The PDK used here is ASAP7 with modified .lib files: the timing, capacitance and power values were changed, while the .lef, .gds and wire RC files are unchanged. All results below are for the modified .lib, and differ from what the original PDK gives.

File: config.mk
export PLATFORM = asap7
export DESIGN_NAME = unidad_control_multiciclo
export DESIGN_NICKNAME = d
export VERILOG_FILES = /design/src/rtl/mc_ctrl_pkg.sv /design/src/rtl/mem_wait_timer.sv /design/src/rtl/unidad_control_multiciclo.sv
export SDC_FILE = /design/constraint.sdc
export NUM_CORES = 1
export LEC_CHECK = 0
export BUFFER_PORTS_ARGS = -buffer_cell BUFx4_ASAP7_75t_R
export CORE_MARGIN = 1
export CORE_UTILIZATION = 55
export CORNER = TC
export CTS_BUF_LIST = BUFx4_ASAP7_75t_R
export CTS_CLUSTER_DIAMETER = 8
export DETAILED_ROUTE_END_ITERATION = 6
export PLACE_DENSITY = 0.87
export SLEW_MARGIN = 20
export SYNTH_ARGS = -nofsm -noshare
export SYNTH_HDL_FRONTEND = slang
export SYNTH_SLANG_ARGS = --single-unit
export TC_NLDM_LIB_FILES = /design/modified/asap7sc7p5t_AO_RVT_TT_nldm_211120.lib /design/modified/asap7sc7p5t_INVBUF_RVT_TT_nldm_220122.lib /design/modified/asap7sc7p5t_OA_RVT_TT_nldm_211120.lib /design/modified/asap7sc7p5t_SIMPLE_RVT_TT_nldm_211120.lib /design/modified/asap7sc7p5t_SEQ_RVT_TT_nldm_220123.lib
File: constraint.sdc
# times in ps, capacitances in fF
create_clock -name clk -period 470 [get_ports clk]
set_clock_uncertainty 5 [all_clocks]
set_input_delay 0 -clock clk [delete_from_list [all_inputs] [get_ports clk]]
set_output_delay 0 -clock clk [all_outputs]
set_load 10 [all_outputs]
File: src/rtl/mc_ctrl_pkg.sv
// Shared definitions for the multi-cycle MIPS control unit: opcodes, datapath
// select codes, ALU operation codes and the controller state encoding.
package mc_ctrl_pkg;

  localparam logic [5:0] OP_RTYPE = 6'b000000;
  localparam logic [5:0] OP_J     = 6'b000010;
  localparam logic [5:0] OP_BEQ   = 6'b000100;
  localparam logic [5:0] OP_BNE   = 6'b000101;
  localparam logic [5:0] OP_BGTZ  = 6'b000111;
  localparam logic [5:0] OP_ADDI  = 6'b001000;
  localparam logic [5:0] OP_SLTI  = 6'b001010;
  localparam logic [5:0] OP_ANDI  = 6'b001100;
  localparam logic [5:0] OP_ORI   = 6'b001101;
  localparam logic [5:0] OP_LW    = 6'b100011;
  localparam logic [5:0] OP_SW    = 6'b101011;

  typedef enum logic [2:0] {
    ALU_ADD   = 3'b000,
    ALU_SUB   = 3'b001,
    ALU_FUNCT = 3'b010,
    ALU_AND   = 3'b100,
    ALU_OR    = 3'b101,
    ALU_GTZ   = 3'b110,
    ALU_SLT   = 3'b111
  } alu_op_e;

  typedef enum logic [1:0] {
    SRCB_B      = 2'b00,
    SRCB_FOUR   = 2'b01,
    SRCB_IMM    = 2'b10,
    SRCB_IMM_SH = 2'b11
  } src_b_e;

  typedef enum logic [1:0] {
    PCSRC_ALU    = 2'b00,
    PCSRC_ALUOUT = 2'b01,
    PCSRC_JUMP   = 2'b10
  } pc_src_e;

  typedef enum logic [1:0] {
    BR_EQ  = 2'b00,
    BR_NE  = 2'b01,
    BR_GTZ = 2'b10
  } branch_e;

  typedef enum logic [3:0] {
    S_IDLE,
    S_FETCH,
    S_DECODE,
    S_MEM_ADDR,
    S_MEM_READ,
    S_MEM_WB,
    S_MEM_WRITE,
    S_EXEC_R,
    S_ALU_WB,
    S_EXEC_I,
    S_IMM_WB,
    S_BRANCH,
    S_JUMP
  } state_e;

  // ALU operation for the immediate-arithmetic group; addi is the fallback.
  function automatic alu_op_e imm_alu_op(input logic [5:0] op);
    case (op)
      OP_ANDI: return ALU_AND;
      OP_ORI:  return ALU_OR;
      OP_SLTI: return ALU_SLT;
      default: return ALU_ADD;
    endcase
  endfunction

endpackage

File: src/rtl/mem_wait_timer.sv
// Counts consecutive not-ready cycles of a memory access and flags the cycle in
// which the count would reach MEM_TIMEOUT.
module mem_wait_timer #(
  parameter int MEM_TIMEOUT = 16,
  parameter int TMR_W       = 5
) (
  input  logic clk,
  input  logic reset,
  input  logic clr,
  input  logic inc,
  output logic expired
);

  logic [TMR_W-1:0] count;

  // NOTE: sequential state uses non-blocking assignments so every register
  // samples its inputs from the same pre-edge values.
  always_ff @(posedge clk or posedge reset) begin
    if (reset) begin
      count <= '0;
    end else if (clr) begin
      count <= '0;
    end else if (inc) begin
      count <= count + 1'b1;
    end
  end

  // This cycle is the MEM_TIMEOUT-th consecutive wait.
  assign expired = inc && (count == TMR_W'(MEM_TIMEOUT - 1));

endmodule

File: src/rtl/unidad_control_multiciclo.sv
// Multi-cycle MIPS control FSM sequencing ALU, memory port, IR, PC and register file.
// Optional JUMP_EN macro adds the j instruction (opcode 000010) via a JUMP state.
module unidad_control_multiciclo
  import mc_ctrl_pkg::*;
#(
  parameter int MEM_TIMEOUT = 16,
  parameter int TMR_W       = 5
) (
  input  logic       clk,
  input  logic       reset,
  input  logic       run,
  input  logic [5:0] OpCode,
  input  logic       mem_ready,
  output logic       PCWrite,
  output logic       PCWriteCond,
  output logic       IorD,
  output logic       MemRead,
  output logic       MemWrite,
  output logic       MemToReg,
  output logic       IRWrite,
  output logic       ALUSrcA,
  output logic       RegWrite,
  output logic       RegDst,
  output logic [1:0] PCSource,
  output logic [1:0] ALUSrcB,
  output logic [2:0] ALUOp,
  output logic [1:0] BranchType,
  output logic       instr_done,
  output logic       illegal_op,
  output logic       mem_err
);

  state_e state, next_state;
  state_e done_next;
  logic   waiting, tmr_inc, tmr_clr, tmr_expired;

  always_ff @(posedge clk or posedge reset) begin
    if (reset) state <= S_IDLE;
    else       state <= next_state;
  end

  assign waiting   = (state == S_FETCH) || (state == S_MEM_READ) || (state == S_MEM_WRITE);
  assign tmr_inc   = waiting && !mem_ready;
  assign tmr_clr   = !tmr_inc || (next_state != state);
  assign done_next = run ? S_FETCH : S_IDLE;

  mem_wait_timer #(
    .MEM_TIMEOUT(MEM_TIMEOUT),
    .TMR_W      (TMR_W)
  ) u_mem_wait_timer (
    .clk    (clk),
    .reset  (reset),
    .clr    (tmr_clr),
    .inc    (tmr_inc),
    .expired(tmr_expired)
  );

  // NOTE: every signal written here gets a default first, so no path through
  // the case statement can leave one unassigned and infer a latch.
  always_comb begin
    next_state  = state;
    PCWrite     = 1'b0;
    PCWriteCond = 1'b0;
    IorD        = 1'b0;
    MemRead     = 1'b0;
    MemWrite    = 1'b0;
    MemToReg    = 1'b0;
    IRWrite     = 1'b0;
    ALUSrcA     = 1'b0;
    RegWrite    = 1'b0;
    RegDst      = 1'b0;
    PCSource    = PCSRC_ALU;
    ALUSrcB     = SRCB_B;
    ALUOp       = ALU_ADD;
    BranchType  = BR_EQ;
    instr_done  = 1'b0;
    illegal_op  = 1'b0;
    mem_err     = 1'b0;

    unique case (state)
      S_IDLE: begin
        if (run) next_state = S_FETCH;
      end

      S_FETCH: begin
        MemRead = !tmr_expired;
        ALUSrcB = SRCB_FOUR;
        IRWrite = mem_ready;
        PCWrite = mem_ready;
        if (mem_ready) begin
          next_state = S_DECODE;
        end else if (tmr_expired) begin
          mem_err    = 1'b1;
          next_state = S_IDLE;
        end
      end

      S_DECODE: begin
        ALUSrcB = SRCB_IMM_SH;
        case (OpCode)
          OP_LW, OP_SW:                     next_state = S_MEM_ADDR;
          OP_RTYPE:                         next_state = S_EXEC_R;
          OP_ADDI, OP_ANDI, OP_ORI, OP_SLTI: next_state = S_EXEC_I;
          OP_BEQ, OP_BNE, OP_BGTZ:          next_state = S_BRANCH;
`ifdef JUMP_EN
          OP_J:                             next_state = S_JUMP;
`else
          OP_J: begin
            illegal_op = 1'b1;
            next_state = done_next;
          end
`endif
          default: begin
            illegal_op = 1'b1;
            next_state = done_next;
          end
        endcase
      end

      S_MEM_ADDR: begin
        ALUSrcA    = 1'b1;
        ALUSrcB    = SRCB_IMM;
        next_state = (OpCode == OP_SW) ? S_MEM_WRITE : S_MEM_READ;
      end

      S_MEM_READ: begin
        MemRead = !tmr_expired;
        IorD    = 1'b1;
        if (mem_ready) begin
          next_state = S_MEM_WB;
        end else if (tmr_expired) begin
          mem_err    = 1'b1;
          next_state = S_IDLE;
        end
      end

      S_MEM_WB: begin
        RegWrite   = 1'b1;
        MemToReg   = 1'b1;
        instr_done = 1'b1;
        next_state = done_next;
      end

      S_MEM_WRITE: begin
        MemWrite = !tmr_expired;
        IorD     = 1'b1;
        if (mem_ready) begin
          instr_done = 1'b1;
          next_state = done_next;
        end else if (tmr_expired) begin
          mem_err    = 1'b1;
          next_state = S_IDLE;
        end
      end

      S_EXEC_R: begin
        ALUSrcA    = 1'b1;
        ALUOp      = ALU_FUNCT;
        next_state = S_ALU_WB;
      end

      S_ALU_WB: begin
        RegWrite   = 1'b1;
        RegDst     = 1'b1;
        instr_done = 1'b1;
        next_state = done_next;
      end

      S_EXEC_I: begin
        ALUSrcA    = 1'b1;
        ALUSrcB    = SRCB_IMM;
        ALUOp      = imm_alu_op(OpCode);
        next_state = S_IMM_WB;
      end

      S_IMM_WB: begin
        RegWrite   = 1'b1;
        instr_done = 1'b1;
        next_state = done_next;
      end

      S_BRANCH: begin
        ALUSrcA     = 1'b1;
        PCWriteCond = 1'b1;
        PCSource    = PCSRC_ALUOUT;
        ALUOp       = (OpCode == OP_BGTZ) ? ALU_GTZ : ALU_SUB;
        BranchType  = (OpCode == OP_BGTZ) ? BR_GTZ :
                      (OpCode == OP_BNE)  ? BR_NE  : BR_EQ;
        instr_done  = 1'b1;
        next_state  = done_next;
      end

`ifdef JUMP_EN
      S_JUMP: begin
        PCWrite    = 1'b1;
        PCSource   = PCSRC_JUMP;
        instr_done = 1'b1;
        next_state = done_next;
      end
`endif

      default: next_state = S_IDLE;
    endcase
  end

endmodule

File: asap7_excerpts/config.mk
# Excerpt of asap7/config.mk
# A value set with ?= is a default, which the design's own settings replace.
export DONT_USE_CELLS          = *x1p*_ASAP7* *xp*_ASAP7*
export DONT_USE_CELLS          += SDF* ICG*
export IO_PLACER_H             ?= M4
export IO_PLACER_V             ?= M5
export MIN_ROUTING_LAYER       ?= M2
export MIN_CLK_ROUTING_LAYER   ?= M4
export MAX_ROUTING_LAYER       ?= M7
File: asap7_excerpts/tech.lef
# Excerpt of asap7/lef/asap7_tech_1x_201209.lef
LAYER M1
  TYPE ROUTING ;
  DIRECTION VERTICAL ;
  PITCH 0.036 ;
  WIDTH 0.018 ;
END M1
LAYER M2
  TYPE ROUTING ;
  DIRECTION HORIZONTAL ;
  WIDTH 0.018 ;
  PITCH 0.045 0.036 ;
END M2
LAYER M3
  TYPE ROUTING ;
  DIRECTION VERTICAL ;
  PITCH 0.036 ;
  WIDTH 0.018 ;
END M3
LAYER M4
  TYPE ROUTING ;
  DIRECTION HORIZONTAL ;
  PITCH 0.048 ;
  WIDTH 0.024 ;
END M4
LAYER M5
  TYPE ROUTING ;
  DIRECTION VERTICAL ;
  PITCH 0.048 ;
  WIDTH 0.024 ;
END M5
LAYER M6
  TYPE ROUTING ;
  DIRECTION HORIZONTAL ;
  PITCH 0.064 ;
  WIDTH 0.032 ;
END M6
LAYER M7
  TYPE ROUTING ;
  DIRECTION VERTICAL ;
  PITCH 0.064 ;
  WIDTH 0.032 ;
  TYPE ROUTING ;
  DIRECTION VERTICAL ;
END M7
# Excerpt of asap7/lef/asap7sc7p5t_28_R_1x_220121a.lef
SITE asap7sc7p5t
  CLASS CORE ;
  SIZE 0.054 BY 0.270 ;
END asap7sc7p5t
File: asap7_excerpts/setRC.tcl
# Excerpt of asap7/setRC.tcl
# Resistance in kohm and capacitance in fF, per um of wire. Final timing uses extracted values instead.
set_layer_rc -layer M2 -resistance 4.62311E-02 -capacitance 1.84542E-01
set_layer_rc -layer M3 -resistance 3.63251E-02 -capacitance 1.53955E-01
set_layer_rc -layer M4 -resistance 2.03083E-02 -capacitance 1.89434E-01
set_layer_rc -layer M5 -resistance 1.93005E-02 -capacitance 1.71593E-01
set_layer_rc -layer M6 -resistance 1.18619E-02 -capacitance 1.76146E-01
set_layer_rc -layer M7 -resistance 1.25311E-02 -capacitance 1.47030E-01
set_wire_rc -signal -resistance 3.23151E-02 -capacitance 1.73323E-01
set_wire_rc -clock -resistance 5.13971E-02 -capacitance 1.44549E-01
File: asap7_excerpts/modified/cells.lib
/* modified .lib (not the original values) */
/* An excerpt, not the whole library; the values are the modified ones that the flow read. It holds,
   for a selection of cell families, the type with the most instances after synthesis of the first
   run. It also covers part of the worst setup path after synthesis of the first run. Some of that
   path's arcs have their delay table, with only the index points near the path's slews and loads.
   Further tables are examples, with their first few index points only. Units and nominal
   conditions, the same in each file, are given once. Other cells, attributes and tables are
   omitted. */
/* /design/modified/asap7sc7p5t_AO_RVT_TT_nldm_211120.lib (modified) */
library (asap7sc7p5t_AO_RVT_TT_nldm_211120) {
  delay_model : table_lookup;
  capacitive_load_unit (1,ff);
  leakage_power_unit : "1pW";
  time_unit : "1ps";
  voltage_unit : "1V";
  nom_voltage : 0.7;
  lu_table_template (delay_template_7x7_x1) {
    variable_1 : input_net_transition;
    variable_2 : total_output_net_capacitance;
  }
  power_lut_template (power_template_7x7_x1) {
    variable_1 : input_transition_time;
    variable_2 : total_output_net_capacitance;
  }
  cell (AO21x1_ASAP7_75t_R) {
    area : 0.08748;
    leakage_power () {
      value : 133.466;
    }
    pin (Y) {
      direction : output;
      function : "(A1 * A2) + (B)";
      max_capacitance : 46.08;
      timing () {
        related_pin : "A1";
        timing_sense : positive_unate;
        timing_type : combinational;
        cell_rise (delay_template_7x7_x1) {
          index_1 ("5, 10");
          index_2 ("0.72, 1.44");
          values ( \
            "19.6893, 23.5539", \
            "20.9976, 24.8603" \
          );
        }
      }
      internal_power () {
        related_pin : "B";
        when : "(!A1 * !A2)";
        rise_power (power_template_7x7_x1) {
          index_1 ("5, 10");
          index_2 ("0.72, 1.44, 2.88");
          values ( \
            "0.108147, 0.112485, 0.116036", \
            "0.103696, 0.107789, 0.11147" \
          );
        }
      }
    }
    pin (A1) {
      direction : input;
      capacitance : 0.522663;
    }
    pin (A2) {
      direction : input;
      capacitance : 0.535819;
    }
    pin (B) {
      direction : input;
      capacitance : 0.536493;
    }
  }
}
/* /design/modified/asap7sc7p5t_INVBUF_RVT_TT_nldm_220122.lib (modified) */
library (asap7sc7p5t_INVBUF_RVT_TT_nldm_211120) {
  lu_table_template (delay_template_7x7_x1) {
    variable_1 : input_net_transition;
    variable_2 : total_output_net_capacitance;
  }
  cell (BUFx2_ASAP7_75t_R) {
    area : 0.0729;
    leakage_power () {
      value : 218.282;
    }
    pin (Y) {
      direction : output;
      function : "A";
      max_capacitance : 92.16;
      timing () {
        related_pin : "A";
        timing_sense : positive_unate;
        timing_type : combinational;
        cell_rise (delay_template_7x7_x1) {
          index_1 ("5, 10, 20");
          index_2 ("1.44, 2.88");
          values ( \
            "15.768, 18.8551", \
            "17.4231, 20.4454", \
            "20.4311, 23.4738" \
          );
        }
      }
    }
    pin (A) {
      direction : input;
      capacitance : 0.646478;
    }
  }
  cell (INVx1_ASAP7_75t_R) {
    area : 0.04374;
    leakage_power () {
      value : 53.2052;
    }
    pin (Y) {
      direction : output;
      function : "!A";
      max_capacitance : 46.08;
    }
    pin (A) {
      direction : input;
      capacitance : 0.663323;
    }
  }
  cell (INVx2_ASAP7_75t_R) {
    area : 0.05832;
    pin (Y) {
      direction : output;
      function : "!A";
      max_capacitance : 92.16;
      timing () {
        related_pin : "A";
        timing_sense : negative_unate;
        timing_type : combinational;
        cell_rise (delay_template_7x7_x1) {
          index_1 ("20, 40, 80");
          index_2 ("1.44, 2.88");
          values ( \
            "15.6097, 20.8951", \
            "20.9651, 28.3177", \
            "28.2351, 38.4121" \
          );
        }
      }
    }
    pin (A) {
      direction : input;
      capacitance : 1.27631;
    }
  }
}
/* /design/modified/asap7sc7p5t_OA_RVT_TT_nldm_211120.lib (modified) */
library (asap7sc7p5t_OA_RVT_TT_nldm_211120) {
  lu_table_template (delay_template_7x7_x1) {
    variable_1 : input_net_transition;
    variable_2 : total_output_net_capacitance;
  }
  cell (OA211x2_ASAP7_75t_R) {
    area : 0.11664;
    leakage_power () {
      value : 221.824;
    }
    pin (Y) {
      direction : output;
      function : "(A1 * B * C) + (A2 * B * C)";
      max_capacitance : 92.16;
      timing () {
        related_pin : "A1";
        timing_sense : positive_unate;
        timing_type : combinational;
        cell_rise (delay_template_7x7_x1) {
          index_1 ("5, 10, 20");
          index_2 ("1.44, 2.88");
          values ( \
            "23.4443, 27.1753", \
            "24.7, 28.4357", \
            "27.4582, 31.1804" \
          );
        }
      }
    }
    pin (A1) {
      direction : input;
      capacitance : 0.414878;
    }
    pin (A2) {
      direction : input;
      capacitance : 0.439372;
    }
    pin (B) {
      direction : input;
      capacitance : 0.33474;
    }
    pin (C) {
      direction : input;
      capacitance : 0.343786;
    }
  }
}
/* /design/modified/asap7sc7p5t_SIMPLE_RVT_TT_nldm_211120.lib (modified) */
library (asap7sc7p5t_SIMPLE_RVT_TT_nldm_211120) {
  lu_table_template (delay_template_7x7_x1) {
    variable_1 : input_net_transition;
    variable_2 : total_output_net_capacitance;
  }
  power_lut_template (power_template_7x7_x1) {
    variable_1 : input_transition_time;
    variable_2 : total_output_net_capacitance;
  }
  cell (AND3x1_ASAP7_75t_R) {
    area : 0.08748;
    leakage_power () {
      value : 124.942;
    }
    pin (Y) {
      direction : output;
      function : "(A * B * C)";
      max_capacitance : 46.08;
      timing () {
        related_pin : "B";
        timing_sense : positive_unate;
        timing_type : combinational;
        cell_rise (delay_template_7x7_x1) {
          index_1 ("20, 40, 80, 160, 320");
          index_2 ("2.88, 5.76, 11.52, 23.04");
          values ( \
            "60.6283, 80.2406, 118.21, 193.631", \
            "67.4667, 87.1968, 125.182, 200.633", \
            "77.403, 97.43, 135.8, 211.288", \
            "91.1728, 111.329, 149.805, 225.943", \
            "110.908, 131.545, 169.84, 245.804" \
          );
        }
      }
      internal_power () {
        related_pin : "C";
        rise_power (power_template_7x7_x1) {
          index_1 ("5, 10, 20");
          index_2 ("0.72, 1.44, 2.88");
          values ( \
            "0.0826888, 0.0862958, 0.0901727", \
            "0.0799697, 0.0834114, 0.0873115", \
            "0.075961, 0.0790836, 0.0810209" \
          );
        }
      }
    }
    pin (A) {
      direction : input;
      capacitance : 0.62514;
    }
    pin (B) {
      direction : input;
      capacitance : 0.586196;
    }
    pin (C) {
      direction : input;
      capacitance : 0.585427;
    }
  }
  cell (NAND2x1_ASAP7_75t_R) {
    area : 0.08748;
    leakage_power () {
      value : 118.606;
    }
    pin (Y) {
      direction : output;
      function : "(!A) + (!B)";
      max_capacitance : 46.08;
      timing () {
        related_pin : "A";
        timing_sense : negative_unate;
        timing_type : combinational;
        cell_rise (delay_template_7x7_x1) {
          index_1 ("5, 10");
          index_2 ("0.72, 1.44");
          values ( \
            "9.85825, 12.6742", \
            "11.4879, 14.3963" \
          );
        }
      }
    }
    pin (A) {
      direction : input;
      capacitance : 1.12881;
    }
    pin (B) {
      direction : input;
      capacitance : 1.12898;
    }
  }
  cell (NOR2x1_ASAP7_75t_R) {
    area : 0.08748;
    leakage_power () {
      value : 106.682;
    }
    pin (Y) {
      direction : output;
      function : "(!A * !B)";
      max_capacitance : 46.08;
      timing () {
        related_pin : "A";
        timing_sense : negative_unate;
        timing_type : combinational;
        cell_rise (delay_template_7x7_x1) {
          index_1 ("5, 10");
          index_2 ("0.72, 1.44");
          values ( \
            "14.529, 18.9211", \
            "16.8828, 21.3095" \
          );
        }
      }
    }
    pin (A) {
      direction : input;
      capacitance : 1.1015;
    }
    pin (B) {
      direction : input;
      capacitance : 1.1189;
    }
  }
  cell (OR2x2_ASAP7_75t_R) {
    area : 0.08748;
    leakage_power () {
      value : 166.706;
    }
    pin (Y) {
      direction : output;
      function : "(A) + (B)";
      max_capacitance : 92.16;
      timing () {
        related_pin : "A";
        timing_sense : positive_unate;
        timing_type : combinational;
        cell_rise (delay_template_7x7_x1) {
          index_1 ("5, 10, 20");
          index_2 ("1.44, 2.88, 5.76");
          values ( \
            "17.9425, 21.2142, 27.0668", \
            "19.6533, 22.9404, 28.7958", \
            "22.9188, 26.1636, 32.0165" \
          );
        }
      }
    }
    pin (A) {
      direction : input;
      capacitance : 0.461112;
    }
    pin (B) {
      direction : input;
      capacitance : 0.473895;
    }
  }
  cell (TIEHIx1_ASAP7_75t_R) {
    area : 0.04374;
    leakage_power () {
      value : 1.00836;
    }
    pin (H) {
      direction : output;
      function : "1";
    }
  }
  cell (XOR2x2_ASAP7_75t_R) {
    area : 0.16038;
    leakage_power () {
      value : 356.55;
    }
    pin (Y) {
      direction : output;
      function : "(A * !B) + (!A * B)";
      max_capacitance : 92.16;
      timing () {
        related_pin : "A";
        timing_sense : positive_unate;
        timing_type : combinational;
        when : "!B";
        cell_rise (delay_template_7x7_x1) {
          index_1 ("5, 10");
          index_2 ("1.44, 2.88, 5.76");
          values ( \
            "31.8043, 37.1982, 46.4424", \
            "33.4698, 38.86, 48.1041" \
          );
        }
      }
    }
    pin (A) {
      direction : input;
      capacitance : 0.727461;
    }
    pin (B) {
      direction : input;
      capacitance : 0.767904;
    }
  }
}
/* /design/modified/asap7sc7p5t_SEQ_RVT_TT_nldm_220123.lib (modified) */
library (asap7sc7p5t_SEQ_RVT_TT_nldm_220123) {
  lu_table_template (delay_template_7x7) {
    variable_1 : input_net_transition;
    variable_2 : total_output_net_capacitance;
  }
  power_lut_template (passive_power_template_7x1) {
    variable_1 : input_transition_time;
  }
  cell (DFFASRHQNx1_ASAP7_75t_R) {
    area : 0.37908;
    leakage_power () {
      value : 294.326;
    }
    pin (QN) {
      direction : output;
      function : "IQN";
      max_capacitance : 46.08;
      timing () {
        related_pin : "CLK";
        timing_sense : non_unate;
        timing_type : rising_edge;
        cell_fall (delay_template_7x7) {
          index_1 ("5, 10");
          index_2 ("2.88, 5.76, 11.52");
          values ( \
            "82.6758, 99.1937, 125.78", \
            "84.8028, 101.321, 127.913" \
          );
        }
      }
    }
    pin (CLK) {
      direction : input;
      capacitance : 0.476786;
      internal_power () {
        when : "(!D * !RESETN * !SETN * !QN)";
        rise_power (passive_power_template_7x1) {
          index_1 ("5, 10, 20");
          values ( \
            "0.352458, 0.348623, 0.342181" \
          );
        }
      }
    }
    pin (D) {
      direction : input;
      capacitance : 0.578529;
    }
    pin (RESETN) {
      direction : input;
      capacitance : 0.761984;
    }
    pin (SETN) {
      direction : input;
      capacitance : 1.11183;
    }
    ff (IQN,IQNN) {
      clear : "!SETN";
      clocked_on : "CLK";
      next_state : "!D";
      preset : "!RESETN";
    }
  }
}
The following results are with the modified .lib, not the original.
======== Cells and area after synthesis of the first run, for the excerpt's cell types ========
cells by type
  cell type                      number  area of all instances (um^2)
  AO21x1                         18      1.575
  AND3x1                         16      1.400
  INVx1                          10      0.437
  DFFASRHQNx1                    9       3.412
  BUFx2                          9       0.656
  NOR2x1                         7       0.612
  NAND2x1                        6       0.525
  OA211x2                        5       0.583
  INVx2                          5       0.292
  OR2x2                          3       0.262
  XOR2x2                         2       0.321
  TIEHIx1                        1       0.044
  types not in the excerpt (17)  41      4.461
  all cells                      132     14.580

======== Slew, load and delay along the worst setup path after synthesis of the first run ========
Ideal clock, no wire load.
start of the path
  kind .................................... reg-to-output
  launch clock arrival .................... 0.0 ps
arc by arc
  cell type    pins     edges       input transition (ps)  load capacitance (fF)  cell delay (ps)
  DFFASRHQNx1  CLK->QN  rise->fall  0.0                    5.12                   93.4
  INVx2        A->Y     fall->rise  64.4                   2.65                   33.0
  AND3x1       B->Y     rise->rise  38.2                   11.50                  124.4
  AND3x1       B->Y     rise->rise  172.9                  10.00                  141.3
end of the path
  data arrival time ....................... 392.1 ps
  data required time ...................... 465.0 ps
  path slack .............................. 72.9 ps

The following results are with the modified .lib, not the original.
==> flow_summary.json, run 1 <==
{
  "relSlewSlack_pct": 63.9,
  "cts_num_sinks": 9,
  "die-width_um": 7.15,
  "cts_root_buf": "BUFx4",
  "cts_buffers": 3,
  "drtIter0Drc": 34,
  "endpoint_kind": "output pin",
  "routedLengthm2_um": 107,
  "io_buffers": 30,
  "grt_start_max_net_pins": 15,
  "critPathMaxFanout": 12,
  "slowest_stage": "DFFASRHQNx1",
  "mostFrequentLayoutCell": "BUFx4",
  "start_kind": "flop",
  "critPathBufInv": 2,
  "drt-total-wl_um": 301,
  "synth_cell_type_count": 29,
  "rsz0062_at_grt": "false",
  "first_global_vias": 1178,
  "syn-instance-count": 132,
  "setup_viol_count_final": 0,
  "instances_no_fill": 202,
  "final_nets": 177,
  "fin_ws_ps": 58.4,
  "vias": 1301,
  "fmax_ghz": 2.43,
  "fin_crit_sh_pct": 87.6,
  "avgSynthCellArea_sq_um": 0.110,
  "required_ps": 465,
  "post-cts-setup-buffers": 0,
  "worstSetupPathType": "reg -> out",
  "synth_area_sq_um": 14.6,
  "core_sq_um": 24.7,
  "htree_levels": 1,
  "synth_seq_cells": 9,
  "gp_congestion": 0.477,
  "period_needed_ps": 412,
  "via_per_inst": 6.44,
  "dieArea_sq_um": 51.1,
  "yosys_warnings": 1,
  "synth.area.top_cells": "DFFASRHQNx1, AO21x1, AND3x1",
  "critPathArrivalTime_ps": 407,
  "slowest_delay_ps": 118,
  "finalHoldViolCount": 0,
  "critPathTopFamily": "simple AND/OR/NAND/NOR gates",
  "crit_path_frequent_cell": "AND2x2",
  "ios": 32,
  "worst_skew_pair.late_latency_ps": 44,
  "tns_ps": 0,
  "cp_cell_sequence": "INVx2, AND2x2, AND2x2, AND3x1, AO21x2, BUFx4",
  "die_h_um": 7.15,
  "leakage_uw": 0.0238,
  "cts_tree": "done",
  "wl_m3_um": 147,
  "drive_gt1_share_pct": 44.0,
  "grt_pass1_wl_um": 507,
  "worst_pin_slew_ps": 116,
  "yosysSeqAreaShare_pct": 23.4,
  "num_rows": 18,
  "dp_hpwl_um": 246,
  "ir_drop_mv": 9.06,
  "clock_path_buffers": 2,
  "final_cell_mix": "BUFx4, AO21x1, AND3x1",
  "routed-wl-m4_um": 38,
  "dr.pass1.iters": 3,
  "antenna_left": 0,
  "dp_slack_ps": 114,
  "drc": 0,
  "fin_util_pct": 76.2,
  "cap_violations": 0,
  "hold_slack_ps": 4.84,
  "power.density_nw_per_um2": 12000,
  "initial_core_util_pct": 59.1,
  "min_path_type": "in -> reg",
  "wl_per_cell_um": 1.49,
  "area_growth_pct": 28.9,
  "overflow": 0,
  "grt_use_total_pct": 7.46,
  "yosys.area.top_type": "DFFASRHQNx1",
  "status": "completed",
  "synth_top_area_share_pct": 23.4,
  "slew_violations": 0,
  "dp.cells": 196,
  "diodes": 0,
  "clkSlewWorstSetupHoldPaths_ps": 14
}
## cell families (layout without fill, tap and decap cells)
kind of cell / count (synthesis) / count (layout) / synth area share, %
buf+inv: 27 / 53 / 11.7
simple gates: 55 / 55 / 35.9
xor+xnor: 3 / 3 / 3.30
flops: 9 / 9 / 23.4
compound gates: 36 / 36 / 25.1
other cells: 2 / 10 / 0.600
## cells in the mapped netlist
cell type / n
AO21x1: 18
AND3x1: 16
AND2x2: 10
INVx1: 10
BUFx2: 9
DFFASRHQNx1: 9
NOR2x1: 7
NAND2x1: 6
INVx2: 5
OA211x2: 5
AO32x1: 4
AND4x1: 3
OA21x2: 3
OR2x2: 3
AND2x4: 2
AO21x2: 2
AO221x1: 2
BUFx3: 2
OAI21x1: 2
OR3x1: 2
OR4x1: 2
OR5x1: 2
XOR2x2: 2
AND3x4: 1
BUFx6f: 1
NOR2x2: 1
TIEHIx1: 1
TIELOx1: 1
XNOR2x2: 1
## flip-flops by register name, indices dropped and copies added, names as in the netlist
signal / count
u_mem_wait_timer.count: 5
state: 4
## worst register-to-register path: cells and delay by family, from the launching register on
| family | cells | stage delay (ps) |
|---|---|---|
| AOI/OAI and AO/OA | 3 | 106 |
| and+or+nand+nor | 2 | 107 |
| DFF | 1 | 118 |
## worst paths after layout
check | slack (ps) | cells past startpoint | from | end
max in group asynchronous | 428 | 4 | reset | u_mem_wait_timer.count[2]
worst max register to register | 126 | 5 | state[3] | state[0]
worst min-delay path | 5 | 3 | run | state[0]
worst min register to register | 89 | 2 | u_mem_wait_timer.count[3] | u_mem_wait_timer.count[3]
worst max-delay path | 58 | 6 | state[3] | ALUOp[0]
min in group asynchronous | 6 | 4 | reset | state[3]
## stage by stage
stage / area, sq um / power (uW)
after global placement: 18.2 / 201
after CTS: 18.8 / 225
after detailed placement: 18.2 / 202
after global routing: 18.8 / 231
after floorplan: 14.9 / 175
final: 18.8 / 225
## power by group
| part | leakage [uW] | internal (uW) | switching [uW] |
|---|---|---|---|
| Clock | 0.000764 | 14.4 | 8.44 |
| Combinational | 0.0216 | 65.7 | 97.1 |
| Sequential | 0.00136 | 31.9 | 7.36 |
## layout make-up
cell class	count	area, sq um
timing repair buffer	34	3.38
inverter	15	0.729
clock buffer	4	0.408
fill	141	5.88
tie	10	0.437
sequential	9	3.41
multi-input combinational	94	9.37
tap	36	1.05
## per-layer routing
layer	vias up	GRT usage (%)	share of wire [%]
M2	687	16.7	36
M7	-	0	0
M5	0	2.45	2.7
M1	512	-	-
M4	13	2.65	13
M3	89	14.7	49
M6	0	0	0
## repair_timing
item,4_1_cts,5_1_grt
gates resized for setup,0,0
hold endpoints to repair,9,0
hold buffers,2,0
(Power assumes the default switching activity.)
==> inputs of run 2 (changes only) <==
Settings changed: CORE_UTILIZATION 55 to 45, PLACE_DENSITY 0.87 to 0.74, SYNTH_HIERARCHICAL from default to 1, SYNTH_MINIMUM_KEEP_SIZE from default to 0.
The following results are with the modified .lib, not the original.
==> run 2 against run 1 <==
Effect of this change: the run now ends with setup timing unresolved; first-iteration DRC count is 26% higher; synthesized cell count is 3.0% higher; global-route usage hardly changed; critical endpoint is now u_mem_wait_timer/count[2]; largest cell class unchanged; highest routed layer unchanged.
==> flow_summary.json, run 2 <==
{
  "status": "finished, violations left",
  "violations": "setup timing",
  "final_cell_mix": "BUFx4, BUFx3, AND3x1",
  "wl_per_cell_um": 1.50,
  "required_ps": 502,
  "dr.pass1.iters": 2,
  "synth_top_area_share_pct": 22.5,
  "die_h_um": 7.81,
  "synth_cell_type_count": 35,
  "internal-power_uw": 133,
  "grt_pass1_wl_um": 599,
  "p_sw_uw": 134,
  "placed_area_sq_um": 20.4,
  "synth_area_sq_um": 15.2,
  "first_global_vias": 1424,
  "synth-main-ff-cell": "DFFASRHQNx1",
  "diodes": 0,
  "dp.cells": 219,
  "gp_congestion": 0.519,
  "cts_num_sinks": 9,
  "endpoint": "u_mem_wait_timer/count[2]",
  "fin_ws_ps": -12.7,
  "r2r_end": "u_mem_wait_timer/count[2]",
  "worst_skew_pair.late_latency_ps": 43,
  "cts_buffers": 3,
  "leakage_uw": 0.0295,
  "setup_viol_count_final": 4,
  "antenna_left": 0,
  "dp_hpwl_um": 278,
  "critPathMaxFanout": 4,
  "period_needed_ps": 483,
  "critPathLaunch": "state[0]",
  "final_nets": 201,
  "hold_slack_ps": 10.8,
  "rsz0062_at_grt": "true",
  "area_growth_pct": 41.8,
  "largest_register_ffs": 5,
  "start_kind": "flop",
  "drc": 0,
  "vias": 1427,
  "grt_use_total_pct": 7.48,
  "synthArstFlopShare_pct": 100,
  "mostFrequentLayoutCell": "BUFx4",
  "finalHoldViolCount": 0,
  "fin_crit_sh_pct": 103,
  "core_sq_um": 32.8,
  "power.density_nw_per_um2": 12400,
  "cap_violations": 0,
  "critPathArrivalTime_ps": 515,
  "worst_pin_slew_ps": 61.3,
  "drt-total-wl_um": 347,
  "avgSynthCellArea_sq_um": 0.112,
  "synth.area.top_cells": "DFFASRHQNx1, AND3x1, AO21x1",
  "ios": 32,
  "fin_area_sq_um": 21.5,
  "r2r_start": "state[0]",
  "cts_root_buf": "BUFx4",
  "top_register": "u_mem_wait_timer/count",
  "synth_seq_cells": 9,
  "overflow": 0,
  "yosys_warnings": 33,
  "reg.largest.list": "u_mem_wait_timer/count: 5 flops, state: 4 flops",
  "yosysSeqAreaShare_pct": 22.5,
  "grt_start_max_net_pins": 15,
  "via_per_inst": 6.15,
  "num_rows": 21,
  "drive_gt1_share_pct": 51.6,
  "io_buffers": 30,
  "clock_path_buffers": 2,
  "clkSlewWorstSetupHoldPaths_ps": 13,
  "instances_no_fill": 232,
  "clockPowerShare_pct": 8.6,
  "relSlewSlack_pct": 80.9,
  "htree_levels": 1,
  "reg2reg_depth": 15,
  "fmax_ghz": 2.07,
  "worstSetupPathType": "reg -> reg",
  "cts_tree": "done",
  "initial_core_util_pct": 46.3,
  "min_path_type": "in -> reg",
  "die-width_um": 7.81,
  "dieArea_sq_um": 60.9,
  "synth_most_common_cell": "AND3x1",
  "worstHoldStart": "mem_ready",
  "drtIter0Drc": 43,
  "rrSetupSlack_ps": -13,
  "endpoint_kind": "flop",
  "total_power_uw": 267,
  "ir_drop_mv": 9.97,
  "seqPwrFrac_pct": 12.0,
  "p_sw_share_pct": 50.0,
  "fill_cells": 199,
  "syn-instance-count": 136,
  "slew_violations": 0,
  "yosys.area.top_type": "DFFASRHQNx1",
  "tns_ps": -43.0,
  "pwr-share-comb_pct": 79.4,
  "yosys-top-cells-count": "AND3x1, AO21x1, INVx1, AND2x2"
}
-- run 2: cell count changes after synthesis, moves of 3 or more --
cell and delta:
NAND2x1 -3, AO21x1 -4, AND5x1 +4, AOI21x1 +4
AO32x1 -3, INVx1 +3
-- run 2: repair_timing --
action,CTS,global route
setup endpoints to repair,6,6
endpoints found under the hold margin,9,0
hold buffers,4,0
setup buffers,6,1
pin swaps,6,6
gates resized for setup,0,0
-- run 2: area by class of cell --
class	instances	area, sq um	share of cell area [%]
multi-input combinational	94	9.86	45.8
inverter	19	1.08	5.01
clock buffer	4	0.408	1.90
tie	10	0.437	2.03
timing repair buffer	54	5.10	23.7
sequential	9	3.41	15.9
tap	42	1.22	5.69
-- run 2: cell families after synthesis --
group / Yosys count / share of synthesized area, %
DFF: 9 / 22.5
xor gates and xnor gates: 2 / 2.11
AOI/OAI and AO/OA: 31 / 21.5
buffers and inverters: 30 / 12.1
other: 3 / 0.865
and+or+nand+nor: 61 / 40.9
-- run 2: power by group through the flow --
| stage | Clock (uW) | Combinational [uW] | Sequential [uW] |
|---|---|---|---|
| finish | 22.9 | 212 | 32.0 |
| detailed placement | 0 | 203 | 34.8 |
| global placement | 0 | 202 | 34.6 |
| CTS | 22.9 | 213 | 32.0 |
| global route | 23.9 | 218 | 32.3 |
| floorplan | 0 | 155 | 38.7 |
-- run 2: worst min path at each step --
stage	endpoint	slack, ps	cells after the start
floorplan	state[0]	-19	1
global placement	state[2]	10	2
detailed placement	state[2]	10	2
CTS	state[1]	10	3
global route	state[0]	10	3
finish	state[1]	11	3
-- run 2: through the flow --
step           worst slack [ps]  utilization [%]
3_3_place_gp              -28.3             62.2
4_1_cts                   -12.6             66.0
6_report                  -12.7             65.7
3_5_place_dp              -37.3             62.2
2_1_floorplan             -58.7                -
5_1_grt                   -22.4             65.7
-- run 2: worst max-delay path, cell delays in order (launching register included) --
cell	delay (ps)
DFFASRHQNx1	70
BUFx3	25
INVx4	11
AND3x1	43
OA21x2	30
INVx5	11
OR5x1	41
OR2x2	29
INVx3	14
NOR2x1	19
AO21x1	29
AO22x1	30
AO21x1	31
AOI21x1	24
INVx2	24
AND2x4	39
-- run 2: metal layers --
metal  GRT usage, %  share of wire (%)  wire length (um)  up-vias
M1                -                  -                 -      567
M2             15.3                 35               120      758
M3             16.5                 52               182       85
M4             2.01                8.9                31       17
M5             2.45                3.5                12        0
M6                0                  0                 0        0
M7                0                  0                 0        -
==> inputs of run 3 (changes only) <==
Settings changed: CORE_MARGIN 1 to default, REMOVE_ABC_BUFFERS from default to 1.
The following results are with the modified .lib, not the original.
==> run 3 against run 2 <==
Effect of this change: via count down 0.56%; global-route usage about the same; power down 1.3%; highest routed layer unchanged; maximum frequency up 1.4%; register-to-register slack better by 7 ps; sequential share of layout area up 0.054 points; combinational power about the same; the run still ends with setup timing unresolved; die area unchanged; worst setup slack better by 6.7 ps; sequential power about the same.
==> flow_summary.json, run 3 (synthesized netlist as in run 2, its figures left out) <==
{
  "cts_buffers": 3,
  "largest_register_ffs": 5,
  "min_path_type": "in -> reg",
  "final_cell_mix": "BUFx4, BUFx3, AND3x1",
  "power.density_nw_per_um2": 12300,
  "dp_slack_ps": -37.7,
  "slowest_delay_ps": 69,
  "ios": 32,
  "fill_cells": 191,
  "grt_start_max_net_pins": 15,
  "clockPowerShare_pct": 7.9,
  "htree_levels": 1,
  "drive_gt1_share_pct": 51.6,
  "final_nets": 201,
  "gp_congestion": 0.530,
  "slew_violations": 0,
  "fin_area_sq_um": 21.4,
  "drtIter0Drc": 47,
  "critPathArrivalTime_ps": 509,
  "seqPwrFrac_pct": 12.2,
  "placed_area_sq_um": 20.4,
  "pwr-share-comb_pct": 79.9,
  "tns_ps": -13.7,
  "internal-power_uw": 130,
  "grt_use_total_pct": 7.43,
  "fin_ws_ps": -6.03,
  "slowest_stage": "DFFASRHQNx1",
  "drc": 0,
  "rsz0062_at_grt": "true",
  "dp_hpwl_um": 282,
  "multiInputGateArea_sq_um": 9.86,
  "area_growth_pct": 41.3,
  "routedLengthm2_um": 119,
  "relSlewSlack_pct": 80.9,
  "required_ps": 503,
  "ir_drop_mv": 11.7,
  "layout.area.seq_sq_um": 3.41,
  "first_global_vias": 1411,
  "fmax_ghz": 2.10,
  "cts_num_sinks": 9,
  "cts_root_buf": "BUFx4",
  "hold_slack_ps": 10.3,
  "worst_pin_slew_ps": 61.2,
  "core_sq_um": 32.8,
  "violations": "setup timing",
  "mostFrequentLayoutCell": "BUFx4",
  "overflow": 0,
  "p_sw_share_pct": 50.6,
  "routed-wl-m4_um": 37,
  "cp_cell_sequence": "BUFx3, INVx4, AND3x1, OA21x2, INVx3, OR5x1, OR2x2, INVx4, NOR2x2, AO21x1, AO22x1, AO21x1, AOI21x1, INVx2, AND2x4",
  "io_buffers": 30,
  "setup_viol_count_final": 4,
  "critPathBufInv": 5,
  "top_register": "u_mem_wait_timer/count",
  "cap_violations": 0,
  "wl_per_cell_um": 1.51,
  "antenna_left": 0,
  "num_rows": 21,
  "vias": 1419,
  "start_kind": "flop",
  "worstSetupPathType": "reg -> reg",
  "grt_pass1_wl_um": 587,
  "die_h_um": 7.81,
  "critPathTopFamily": "simple AND/OR/NAND/NOR gates",
  "p_sw_uw": 133,
  "diodes": 0,
  "fin_crit_sh_pct": 101,
  "dieArea_sq_um": 60.9,
  "clkSlewWorstSetupHoldPaths_ps": 14,
  "die-width_um": 7.81,
  "status": "finished, violations left",
  "via_per_inst": 6.12,
  "wl_m3_um": 180,
  "clock_path_buffers": 2,
  "period_needed_ps": 476,
  "initial_core_util_pct": 46.3,
  "endpoint_kind": "flop",
  "leakage_uw": 0.0290,
  "cts_tree": "done",
  "reg.largest.list": "u_mem_wait_timer/count: 5 flops, state: 4 flops",
  "finalHoldViolCount": 0,
  "worst_skew_pair.late_latency_ps": 44,
  "critPathMaxFanout": 4,
  "dr.pass1.iters": 2,
  "drt-total-wl_um": 351,
  "top_layer_used": "M5"
}
-- run 3: cell types whose count changed in the layout (fill, tap and decap cells not counted) --
cell / delta
AND2x2: +1
AND2x4: -1
BUFx4: -1
INVx1: +1
INVx4: +1
INVx5: -1
NOR2x1: -1
NOR2x2: +1
-- run 3: path summary, 6_finish.rpt --
path	startpoint	end	slack, ps	cells past startpoint
worst min register to register	u_mem_wait_timer/count[4]	u_mem_wait_timer/count[4]	89	3
max in group asynchronous	reset	state[0]	421	6
min in group asynchronous	reset	u_mem_wait_timer/count[4]	11	5
worst max-delay path	state[0]	u_mem_wait_timer/count[2]	-6	15
worst min-delay path	run	state[0]	10	3
worst max register to register	state[0]	u_mem_wait_timer/count[2]	-6	15
-- run 3: layer usage --
metal,GRT usage [%],vias up
M7,0,-
M6,0,0
M5,2.38,0
M4,2.57,20
M3,15.8,91
M2,15.4,741
M1,-,567
-- run 3: tightest hold or removal path, delay by kind of cell --
kind	cells	cell delay [ps]
compound gates	1	34
simple gates	1	21
buf+inv	1	20
-- run 3: what timing repair did --
| item | CTS | global route |
|---|---|---|
| pin swaps | 9 | 4 |
| setup endpoints to repair | 4 | 4 |
| endpoints found under the hold margin | 9 | 0 |
| setup buffers | 2 | 1 |
| resized for setup | 2 | 2 |
| hold buffers | 4 | 0 |
| cloned | 0 | 0 |
-- run 3: power by group through the flow --
stage	combinational (uW)	clock (uW)	sequential (uW)
2_1_floorplan	131	0	47.6
3_3_place_gp	205	0	32.5
3_5_place_dp	205	0	32.7
4_1_cts	210	20.8	32.1
5_1_grt	217	21.7	32.4
6_report	210	20.8	32.2
-- run 3: layout make-up --
type / instances / area share [%]
Multi-Input combinational cell: 94 / 46.0
Timing Repair Buffer: 54 / 23.8
Sequential cell: 9 / 15.9
Tap cell: 42 / 5.71
Inverter: 19 / 4.89
Tie cell: 10 / 2.04
Clock buffer: 3 / 1.43
Clock inverter: 1 / 0.272
-- run 3: through the flow --
step | cells | power (uW) | util, %
after floorplan | 132 | 178 | -
after global placement | 221 | 237 | 62.3
after detailed placement | 221 | 238 | 62.3
after CTS | 231 | 263 | 65.0
after global routing | 232 | 271 | 65.5
final | 232 | 263 | 65.5
